==> src/rtl/event_deframer.sv <==
// Event deframer: hunts for a header byte, reassembles 16-byte MSB-first event words, decodes fields.
// Latency: data_valid rises the cycle after the 16th byte of a frame is accepted.
// Backpressure: byte_ready drops only at the last byte while an unacknowledged event is held.
// Optional feature: define EVENT_DEFRAMER_ID_CHECK_EN to drop frames whose block id differs from cfg_block_id.
module event_deframer #(
  parameter int ID_BITS   = 6,
  parameter int DATA_BITS = 128,
  parameter int CRC_BITS  = 5
) (
  input  logic                 clk,
  input  logic                 rst_n,
  input  logic [7:0]           byte_in,
  input  logic                 byte_valid,
  output logic                 byte_ready,
  input  logic [ID_BITS-1:0]   cfg_block_id,
  output logic                 data_valid,
  input  logic                 data_ready,
  output logic [DATA_BITS-1:0] data_out,
  output logic [ID_BITS-1:0]   block_id_out,
  output logic [95:0]          energy_out,
  output logic [19:0]          start_time_out,
  output logic                 locked,
  output logic [15:0]          frame_err_cnt
);

  localparam int         NBYTES   = DATA_BITS / 8;
  localparam logic [3:0] LAST_IDX = 4'(NBYTES - 1);

  typedef enum logic [1:0] {
    HUNT     = 2'd0,
    ASSEMBLE = 2'd1,
    LOCKED   = 2'd2
  } state_t;

  state_t                 state_q;
  logic [3:0]             idx_q;
  // Holds the first 15 bytes of the frame; the 16th byte arrives directly from byte_in.
  logic [DATA_BITS-9:0]   asm_q;

  logic                   accept;
  logic                   hdr_ok;
  logic [DATA_BITS-1:0]   word_next;
  logic                   id_match;

  // A byte moves the machine only when both sides agree.
  assign accept = byte_valid & byte_ready;

  // Header: all-ones framing field followed by the single-event flag.
  assign hdr_ok = (byte_in[7 -: CRC_BITS] == {CRC_BITS{1'b1}}) & byte_in[7-CRC_BITS];

  // Word as it would look with the current byte appended at the LSB end.
  assign word_next = {asm_q, byte_in};

  // Stall only the final byte, and only while the held event is still unacknowledged.
  assign byte_ready = ~((idx_q == LAST_IDX) & data_valid & ~data_ready);

`ifdef EVENT_DEFRAMER_ID_CHECK_EN
  // Completed frames addressed to another block are dropped silently.
  assign id_match = (word_next[116 +: ID_BITS] == cfg_block_id);
`else
  logic cfg_block_id_unused;
  // Identifier filtering is compiled out; every completed frame is emitted.
  assign cfg_block_id_unused = ^cfg_block_id;
  assign id_match            = 1'b1;
`endif

  // Framing FSM, assembly shift register, output registers and error counter.
  always_ff @(posedge clk or negedge rst_n) begin
    if (!rst_n) begin
      state_q        <= HUNT;
      idx_q          <= 4'd0;
      asm_q          <= '0;
      data_valid     <= 1'b0;
      locked         <= 1'b0;
      frame_err_cnt  <= 16'd0;
      data_out       <= '0;
      block_id_out   <= '0;
      energy_out     <= '0;
      start_time_out <= '0;
    end else begin
      // Acknowledge drops valid; a word completing on this edge overrides below.
      if (data_valid && data_ready) begin
        data_valid <= 1'b0;
      end

      if (accept) begin
        case (state_q)
          HUNT: begin
            // Non-header bytes are simply skipped while searching for alignment.
            if (hdr_ok) begin
              asm_q   <= (DATA_BITS-8)'(byte_in);
              idx_q   <= 4'd1;
              state_q <= ASSEMBLE;
            end
          end

          ASSEMBLE, LOCKED: begin
            if ((state_q == LOCKED) && (idx_q == 4'd0) && !hdr_ok) begin
              // Lost alignment: the offending byte is consumed, not re-hunted.
              if (frame_err_cnt != 16'hFFFF) begin
                frame_err_cnt <= frame_err_cnt + 16'd1;
              end
              locked  <= 1'b0;
              state_q <= HUNT;
            end else begin
              asm_q <= word_next[DATA_BITS-9:0];
              if (idx_q == LAST_IDX) begin
                idx_q   <= 4'd0;
                state_q <= LOCKED;
                locked  <= 1'b1;
                if (id_match) begin
                  data_valid     <= 1'b1;
                  data_out       <= word_next;
                  block_id_out   <= word_next[116 +: ID_BITS];
                  energy_out     <= word_next[115:20];
                  start_time_out <= word_next[19:0];
                end
              end else begin
                idx_q <= idx_q + 4'd1;
              end
            end
          end

          default: begin
            state_q <= HUNT;
            idx_q   <= 4'd0;
            locked  <= 1'b0;
          end
        endcase
      end
    end
  end

endmodule
==> config.mk <==
export PLATFORM = ihp-sg13g2
export DESIGN_NAME = event_deframer
export DESIGN_NICKNAME = d
export VERILOG_FILES = /design/src/rtl/event_deframer.sv
export SDC_FILE = /design/constraint.sdc
export NUM_CORES = 1
export LEC_CHECK = 0
export BUFFER_PORTS_ARGS = -buffer_cell sg13g2_buf_4
export CORE_ASPECT_RATIO = 0.75
export CORE_MARGIN = 20
export CORE_UTILIZATION = 25
export CTS_BUF_LIST = sg13g2_buf_8
export DETAILED_ROUTE_END_ITERATION = 8
export PLACE_DENSITY_LB_ADDON = 0.25
export SYNTH_ARGS = -nofsm -noshare
export SYNTH_HDL_FRONTEND = slang
export SYNTH_SLANG_ARGS = --single-unit
==> constraint.sdc <==
create_clock -name clk -period 1.7 [get_ports clk]
set_clock_uncertainty 0.2 [all_clocks]
set_input_delay 0.085 -clock clk [delete_from_list [all_inputs] [get_ports clk]]
set_output_delay 0.085 -clock clk [all_outputs]
set_load 0.02 [all_outputs]
# == Yosys cells after proc, flatten, opt, wreduce, memory -nomap -nowiden ==
# Cells that the tools add are included.
# word_totals
ff_bits,394
in_bits,18
out_inout_bits,269
word_cells,61
# classes
n_addsub,2
n_eq_ne,8
muxes,19
n_bitwise,8
reduce_logical,14
# op_table
cell,count
120-bit 2-to-1 mux,2
120-bit case mux with 2 select lines,1
"16-bit by 1-bit adder with 16-bit output, second input constant",1
"16-bit != test, second input constant",1
4-bit 2-to-1 mux,3
4-bit AND reduction,3
3-bit AND reduction,3
4-bit case mux with 2 select lines,1
1-bit 2-to-1 mux,7
2-bit 2-to-1 mux,3
"5-bit equality test, second input constant",1
"4-bit by 1-bit adder with 4-bit output, second input constant",1
1-bit bitwise AND,4
"4-bit equality test, second input constant",1
4-bit zero test,1
"2-bit != test, second input constant",2
1-bit NOT,4
2-bit case mux with 2 select lines,1
1-bit logical AND,3
"3-bit != test, second input constant",1
"2-bit by 1-bit equality test with 1-bit output, second input constant",1
"2-bit equality test, second input constant",1
2-bit zero test,1
1-bit case mux with 2 select lines,1
other kinds (3),3

# == Depth between registers and ports, before layout ==
# Gate-level depths: netlist of run 1.
# depth
depth_word,7
mapped_depth,10
depth_no_buf,5

# == Least setup slack after synthesis of run 1 ==
# No wires, ideal clock.
# synth_path
kind,flip-flop to flip-flop
from,register idx_q[0]
to,register asm_q[110]
setup_time_ns,0.116
arrival_time_ns,1.119
t_required_ns,1.384
path_slack_ns,0.265
path_stages_with_launch,10
path_buffers,4
synth_period_minus_slack_ns,1.435
path_cell_list,dfrbpq_1 buf_8 or4_1 a221oi_1 nand3b_1 buf_8 buf_16 buf_16 a22oi_1 inv_1
# synth_between
elab_chain_len,6
elab_cells_between_ends,10
cone_classes,2 x eq/ne; 4 x bitwise; 4 x reduce/logical
# synth_lines
item,line_no,source
start: declaration,36,logic [3:0] idx_q;
start signal: assignment,119,idx_q <= idx_q + 4'd1;
4-bit equality test,55,assign byte_ready = ~((idx_q == LAST_IDX) & data_valid & ~data_ready);
1-bit bitwise AND (2 in series),55,
1-bit NOT,55,
1-bit bitwise AND,46,assign accept = byte_valid & byte_ready;
4-bit AND reduction (no line) (*),-,
end signal: assignment,91,asm_q <= (DATA_BITS-8)'(byte_in);
end signal: assignment,106,asm_q <= word_next[DATA_BITS-9:0];
end: declaration,38,logic [DATA_BITS-9:0] asm_q;
# Every way passes the cells marked *; elsewhere a longest branch is shown, timed or not.
# A chain may end at the register's enable or synchronous reset.

# == Final worst setup path of run 1 ==
# layout_path
from,register idx_q[1]
to,register asm_q[5]
# Same word-level chain as after synthesis.

==> results of run 1 <==
==> cell usage in the layout (no fill, tap or decap), types with 6 or more instances in the layout <==
| cell | instances |
|---|---|
| buf_4 | 296 |
| dfrbpq_1 | 269 |
| mux2_1 | 139 |
| inv_1 | 119 |
| a22oi_1 | 114 |
| buf_1 | 99 |
| buf_8 | 66 |
| buf_2 | 20 |
| nand2_1 | 13 |
| nor2_1 | 13 |
| o21ai_1 | 11 |
| dlygate4sd3_1 | 11 |
| nand3_1 | 9 |
| nand4_1 | 8 |
| xor2_1 | 6 |
| xnor2_1 | 6 |
==> stage by stage <==
step	setup TNS (ps)	area, um^2	hold WS, ps
finish	0	25800	97.0
floorplan	0	20800	-18.0
detailed placement	-1200	24300	86.8
global route	-79.3	25800	120
global placement	-188	24300	85.2
CTS	0	25600	101
==> power breakdown <==
| part | internal, mW | switching, mW |
|---|---|---|
| registers | 11.7 | 1.38 |
| logic | 3.26 | 2.80 |
| clock network | 2.12 | 1.63 |
==> flip-flops by register name, summed over array words and instances (netlist names) <==
| name | count |
|---|---|
| data_out | 128 |
| frame_err_cnt | 16 |
| data_valid | 1 |
| idx_q | 4 |
| state_q | 2 |
| locked | 1 |
| asm_q | 120 |
==> final cells by class <==
cell class	instances	area (um^2)
flip-flops and latches	272	13300
multi-input cells	355	4800
inverters	119	648
clock buffers	49	1160
fillers	5204	56000
repair buffers	444	5820
==> cell families after synthesis <==
kind of cell	after synthesis	share of synthesized area
simple gates	71	0.0321
mux	139	0.121
buf+inv	293	0.129
flops	272	0.640
compound gates	133	0.0687
xor+xnor	12	0.00837
==> what timing repair did <==
action / in CTS / in global routing
setup endpoints to repair: 26 / 57
resized for setup: 1 / 17
hold buffers: 11 / 0
pin swaps: 1 / 4
setup buffers: 4 / 5
hold endpoints to repair: 39 / 0
==> synthesized netlist by cell type (3+ instances only) <==
| cell type | n | area (um^2) |
|---|---|---|
| xnor2_1 | 6 | 87.1 |
| buf_1 | 124 | 900 |
| o21ai_1 | 11 | 99.8 |
| nor3_1 | 5 | 45.4 |
| buf_4 | 10 | 145 |
| buf_8 | 16 | 377 |
| and3_1 | 4 | 50.8 |
| inv_1 | 119 | 648 |
| nand4_1 | 8 | 87.1 |
| mux2_1 | 139 | 2520 |
| buf_2 | 13 | 118 |
| nand2_1 | 13 | 94.3 |
| nor2_1 | 13 | 94.3 |
| a22oi_1 | 114 | 1240 |
| buf_16 | 11 | 499 |
| and2_1 | 4 | 36.3 |
| a21oi_1 | 4 | 36.3 |
| nand3_1 | 9 | 81.6 |
| and4_1 | 4 | 58.1 |
| nand2b_1 | 3 | 27.2 |
| xor2_1 | 6 | 87.1 |
| dfrbpq_1 | 272 | 13300 |
==> final timing paths <==
check                                   from  slack (ps)  cells past startpoint                 to
setup reg to reg                    idx_q[1]          80                      7           asm_q[5]
hold / removal             frame_err_cnt[10]         100                      1  frame_err_cnt[10]
min in group asynchronous              rst_n         290                      3       data_out[47]
setup / recovery                    idx_q[1]          80                      7           asm_q[5]
max in group asynchronous              rst_n         550                      5       data_out[70]
hold reg to reg            frame_err_cnt[10]         100                      1  frame_err_cnt[10]
==> layer usage <==
layer	vias up	global-route usage	share of wire
Metal1	3866	-	-
Metal2	3260	0.126	0.56
Metal3	18	0.0841	0.44
Metal4	0	0	0.0031
Metal5	-	0	0
==> results.cfg, run 1 <==
[status]
status = complete, no violations

[worst_setup_path]
arrival_ps = 1610
cpMostUsedCell = buf_2
cp_slowest_stage_delay_ps = 240
cp_top_family = simple AND/OR/NAND/NOR gates
crit_buf_inv = 3
cp_max_fo = 8
cpMaxStageDelayCell = or4_1
required_ps = 1690
crit_type = register to register
path_cells = or4_1, a221oi_1, nand3b_1, buf_2, buf_4, buf_2, mux2_1
cp-end-kind = register
start_kind = register

[floorplan]
fp.coreArea_um2 = 81700
row_count = 65
die-width_um = 373
taps = 0
start_util = 0.255
dieHeight_um = 290
io_pins = 287
dieArea_um2 = 108000

[finish]
synthToLayoutAreaGrowth_pct = 23.8
antenna_cells_inserted = 0
drive_above_1_share = 0.313
fin_util = 0.315
final_cells = 1239
nets = 1253

[power]
power_leakage_nw = 3700
power.total_mw = 22.9
powerDensity_nw_per_um2 = 891
peakVddDrop_v = 0.0136

[sta]
tightest_slew_ps = 278
grt_setup_unrepaired = yes
fmax_ghz = 0.617
hold_viol = 0
drv_fanout = 0
setup_viol = 0
drv_slew = 0
period_share = 0.953
timing.final.ws_setup_ps = 79.2
fin_crit_ps = 1620
max_slew_margin = 0.889

[job]
maxCapViolCount = 0

[synthesis]
ys_types = 31
synthesis.nets = 938
syn_inst = 920
ys_warn_count = 1
synth-seq-area-share = 0.640
synth_ff_type = dfrbpq_1
ys_ff_latch = 272
syn_area_per_cell_um2 = 22.6
syn_area_um2 = 20800

[drt]
drt-metal2-wl_um = 24500
drc = 0
routed_via_density = 5.77
routed_wl_um = 43600
via_count = 7144
wl_metal4_um = 137
drtIter0Drc = 267
drtPass1Iterations = 4
antenna_left = 0
dr_wl_metal3_um = 19000
wire_per_inst_um = 35.2

[clock_tree]
clkLatencyLatePin_ps = 300
clkTransAtPathRegs_ps = 30
htreeDepth = 3
cts_buffers = 43
numClockSinks = 272
cts_buffer_depth = 3
cts_tree = built
cts_root_buf = buf_8

[global_route]
grt_pass1_vias = 7837
grt_start_max_net_pins = 9
grtUsageTotal = 0.0516
grt_overflow = 0
antenna_found_initial = 0
grt_pass1_wl_um = 63300

[min_path]
hold_path_class = register to register

[place]
dp_worst_setup_slack_ps = -98.6
place_congestion = 0.495
place_hpwl_um = 34500
placedCellCount = 1170
portBuffers = 280
Note: power is estimated with default switching activity, not from simulation.
==> run 2: changes to the inputs <==
--- a/config.mk
+++ b/config.mk
@@ -8,8 +8,8 @@
 export BUFFER_PORTS_ARGS = -buffer_cell sg13g2_buf_4
 export CORE_ASPECT_RATIO = 0.75
 export CORE_MARGIN = 20
-export CORE_UTILIZATION = 25
-export CTS_BUF_LIST = sg13g2_buf_8
+export CORE_UTILIZATION = 54
+export CTS_BUF_LIST = sg13g2_buf_16
 export DETAILED_ROUTE_END_ITERATION = 8
 export PLACE_DENSITY_LB_ADDON = 0.25
 export SYNTH_ARGS = -nofsm -noshare
==> run 2 against run 1 <==
Effect of this change:
- register-to-register slack about the same
- maximum frequency increased by 0.29%
- die area down 48%
- clock power is 62% higher
- final cell count down 1.0%
- largest cell class unchanged
==> results.cfg, run 2 (same netlist as run 1, synthesis figures left out) <==
[global_route]
grt_start_max_net_pins = 9
grt_overflow = 0
grt_pass1_vias = 8044
antenna_found_initial = 0
grtUsageTotal = 0.0920
grt_pass1_wl_um = 60800

[drt]
wire_per_inst_um = 32.2
routed_via_density = 5.97
via_count = 7318
dr_wl_metal3_um = 18700
drc = 0
drtIter0Drc = 283
drtPass1Iterations = 4
routed_wl_um = 39500
wl_metal4_um = 351
drt-metal2-wl_um = 20500
antenna_left = 0

[place]
portBuffers = 280
place_congestion = 0.589
place_hpwl_um = 31000
placedCellCount = 1164
dp_worst_setup_slack_ps = 59.0

[floorplan]
dieArea_um2 = 56000
dieHeight_um = 210
row_count = 44
fp.coreArea_um2 = 37600
io_pins = 287
die-width_um = 267
taps = 0
start_util = 0.553

[finish]
top_regs = data_out: 128 flops, asm_q: 120 flops, frame_err_cnt: 16 flops
largest_reg_flops = 128
fillers = 1495
drive_above_1_share = 0.303
final_cells = 1226
largest_register = data_out
nets = 1240
final_cell_mix = buf_4, dfrbpq_1, mux2_1, inv_1, a22oi_1
fin_util = 0.705
antenna_cells_inserted = 0
mostFrequentLayoutCell = buf_4
synthToLayoutAreaGrowth_pct = 27.4

[clock_tree]
numClockSinks = 272
cts_buffer_depth = 3
cts_buffers = 43
cts_root_buf = buf_16
htreeDepth = 3
cts_tree = built
clkTransAtPathRegs_ps = 20
clkLatencyLatePin_ps = 260

[sta]
fmax_ghz = 0.619
max_slew_margin = 0.899
whs_ps = 92.3
hold_viol = 0
fin_crit_ps = 1620
drv_slew = 0
tightest_slew_ps = 254
period_share = 0.951
drv_fanout = 0
setup_viol = 0
timing.final.ws_setup_ps = 84.0

[worst_setup_path]
required_ps = 1640
cp-end-kind = register
start_kind = register
cp_max_fo = 8
reg2reg_slack_ps = 80
crit_type = register to register
arrival_ps = 1550

[power]
powerDensity_nw_per_um2 = 952
peakVddDrop_v = 0.0170
power_leakage_nw = 965

[job]
maxCapViolCount = 0

[status]
status = complete, no violations

[min_path]
hold_path_class = register to register
run 2: cell types whose count changed in the layout (fill, tap and decap cells not counted):
cell | before | now
buf_4 | 296 | 288
buf_2 | 20 | 22
buf_8 | 66 | 10
buf_16 | 1 | 49
buf_1 | 99 | 100
dfrbpq_2 | 3 | 1
dfrbpq_1 | 269 | 271
run 2: worst paths after layout:
check                      startpoint            end  depth (start not counted)
max                          idx_q[2]   data_out[76]                          7
min                            locked         locked                          2
max reg2reg                  idx_q[2]   data_out[76]                          7
min reg2reg                    locked         locked                          2
max in group asynchronous       rst_n  data_out[117]                          5
min in group asynchronous       rst_n      asm_q[71]                          3
run 2: layout make-up:
class,instances,area (um^2),area share
Timing Repair Buffer,431,5520,0.208
Clock buffer,49,2220,0.0838
Sequential cell,272,13300,0.503
Multi-Input combinational cell,355,4800,0.181
Inverter,119,648,0.0244
run 2: repair_timing:
item | CTS | global route
hold buffers | 11 | 0
gates resized for setup | 0 | 3
setup endpoints to repair | 0 | 29
hold endpoints to repair | 25 | 0
setup buffers | 0 | 2
run 2: where the power goes:
group	switching [mW]	internal (mW)	total, mW
Combinational	2.86	3.20	6.06
Clock	1.91	4.19	6.09
Sequential	1.33	11.8	13.1
Total	6.09	19.1	25.2
run 2: worst max-delay path: stages, from the launching register on:
cell	delay, ps
dfrbpq_1	230
and4_1	210
a21oi_2	90
nand3_1	80
buf_4	150
buf_4	130
buf_1	190
mux2_1	210
run 2: layer usage:
metal / vias up / part of all wire / GRT usage
Metal3: 65 / 0.47 / 0.157
Metal1: 3836 / - / -
Metal5: - / 0 / 0
Metal2: 3417 / 0.52 / 0.216
Metal4: 0 / 0.0089 / 0.00139
run 2: metrics by stage:
stage               instance area [um^2]  total power, mW  setup TNS [ps]
floorplan                          20800             16.4               0
global placement                   24100             19.1               0
detailed placement                 24100             19.2               0
CTS                                26500             25.4               0
global route                       26500             26.2           -1.65
finish                             26500             25.2               0
==> run 3: changes to the inputs <==
--- a/config.mk
+++ b/config.mk
@@ -7,8 +7,8 @@
 export LEC_CHECK = 0
 export BUFFER_PORTS_ARGS = -buffer_cell sg13g2_buf_4
 export CORE_ASPECT_RATIO = 0.75
-export CORE_MARGIN = 20
-export CORE_UTILIZATION = 54
+export CORE_MARGIN = 17
+export CORE_UTILIZATION = 41
 export CTS_BUF_LIST = sg13g2_buf_16
 export DETAILED_ROUTE_END_ITERATION = 8
 export PLACE_DENSITY_LB_ADDON = 0.25
==> run 3 against run 2 <==
Effect of this change:
- global-route usage shrank 1.7 points
- first-iteration DRC count shrank 30%
- critical path type is now input port to register
- sequential cell count is the same
- design area grew 0.42%
- register-to-register slack gained 30 ps
- largest power group unchanged
- highest routed layer unchanged
==> results.cfg, run 3 (same netlist as run 1, synthesis figures left out) <==
[status]
status = complete, no violations

[worst_setup_path]
crit_type = input port to register
r2r-start = idx_q[1]
cp_max_fo = 8
cp-end-kind = register
required_ps = 1640
start_kind = input port
arrival_ps = 1560
critPathLaunch = byte_in[7]

[global_route]
grt_start_max_net_pins = 9
grt_overflow = 0
grtUsageTotal = 0.0746
antenna_found_initial = 0
grt_pass1_vias = 8045
grt_pass1_wl_um = 59200

[drt]
via_count = 7097
routed_via_density = 5.79
drc = 0
drtIter0Drc = 199
routed_wl_um = 39000
drtPass1Iterations = 4
antenna_left = 0
wire_per_inst_um = 31.8

[finish]
top_regs = data_out: 128 flops, asm_q: 120 flops, frame_err_cnt: 16 flops
antenna_cells_inserted = 0
drive_above_1_share = 0.315
final_cell_mix = buf_4, dfrbpq_1, mux2_1, inv_1, a22oi_1
fin_util = 0.532
synthToLayoutAreaGrowth_pct = 28.0
largest_register = data_out
mostFrequentLayoutCell = buf_4
largest_reg_flops = 128
fillers = 2584
nets = 1240

[sta]
setup_viol = 0
timing.final.ws_setup_ps = 85.3
fmax_ghz = 0.619
tightest_slew_ps = 316
setup_tns_ps = 0
period_share = 0.950
hold_viol = 0
grt_setup_unrepaired = no
drv_fanout = 0
fin_crit_ps = 1610
drv_slew = 0
max_slew_margin = 0.874

[clock_tree]
cts_root_buf = buf_16
cts_buffer_depth = 3
cts_setup_buffers = 0
cts_buffers = 43
numClockSinks = 272
cts_tree = built
clkTransAtPathRegs_ps = 20
htreeDepth = 3
clkLatencyLatePin_ps = 260

[floorplan]
die-width_um = 294
fp.coreArea_um2 = 50100
start_util = 0.416
dieHeight_um = 229
taps = 0
row_count = 51
io_pins = 287
dieArea_um2 = 67400

[place]
place_hpwl_um = 30500
portBuffers = 280
dp_worst_setup_slack_ps = 121
place_congestion = 0.541

[power]
power_leakage_nw = 1720
power.total_mw = 25.2
peakVddDrop_v = 0.0298
powerDensity_nw_per_um2 = 946

[min_path]
hold_path_class = register to register
min_from = frame_err_cnt[10]

[job]
maxCapViolCount = 0
run 3: report_power, final:
| group | internal, mW | switching, mW | total, mW |
|---|---|---|---|
| clock | 4.19 | 1.94 | 6.12 |
| combinational | 3.24 | 2.77 | 6.01 |
| sequential | 11.8 | 1.31 | 13.1 |
run 3: worst paths after layout:
path	depth (start not counted)	slack [ps]	end
min reg2reg	1	90	frame_err_cnt[10]
max reg2reg	8	110	asm_q[22]
max	10	90	asm_q[58]
min in group asynchronous	3	340	data_out[30]
max in group asynchronous	5	450	asm_q[25]
min	1	90	frame_err_cnt[10]
run 3: layout make-up:
cell class                 instances  area [um^2]  area share
sequential                       272        13300       0.500
clock buffer                      49         2220      0.0835
inverter                         119          648      0.0243
timing repair buffer             431         5630       0.212
multi-input combinational        355         4800       0.180
run 3: metal layers:
metal	GRT usage	routed length, um	up-vias
Metal1	-	-	3836
Metal2	0.171	20200	3247
Metal3	0.131	18800	14
Metal4	0	47	0
Metal5	0	0	-
run 3: timing repair:
| item | CTS | global route |
|---|---|---|
| gates resized for setup | 0 | 4 |
| setup endpoints to repair | 0 | 16 |
| hold endpoints to repair | 25 | 0 |
| hold buffers | 12 | 0 |
run 3: worst max-delay path, stage by stage:
cell           delay [ps]
dlygate4sd3_1         350
buf_4                 100
and4_1                180
a221oi_1              110
nand3b_1              230
buf_8                 140
buf_8                  90
buf_2                 110
a22oi_1               100
inv_1                  40
run 3: per-stage QoR:
step                      std cells  hold WS [ps]  cell area [um^2]
final                          1226          90.0             26600
after global routing           1226           117             26600
after CTS                      1226          84.9             26600
after detailed placement       1165          89.5             24200
after global placement         1165          82.5             24200
after floorplan                 920         -18.0             20800
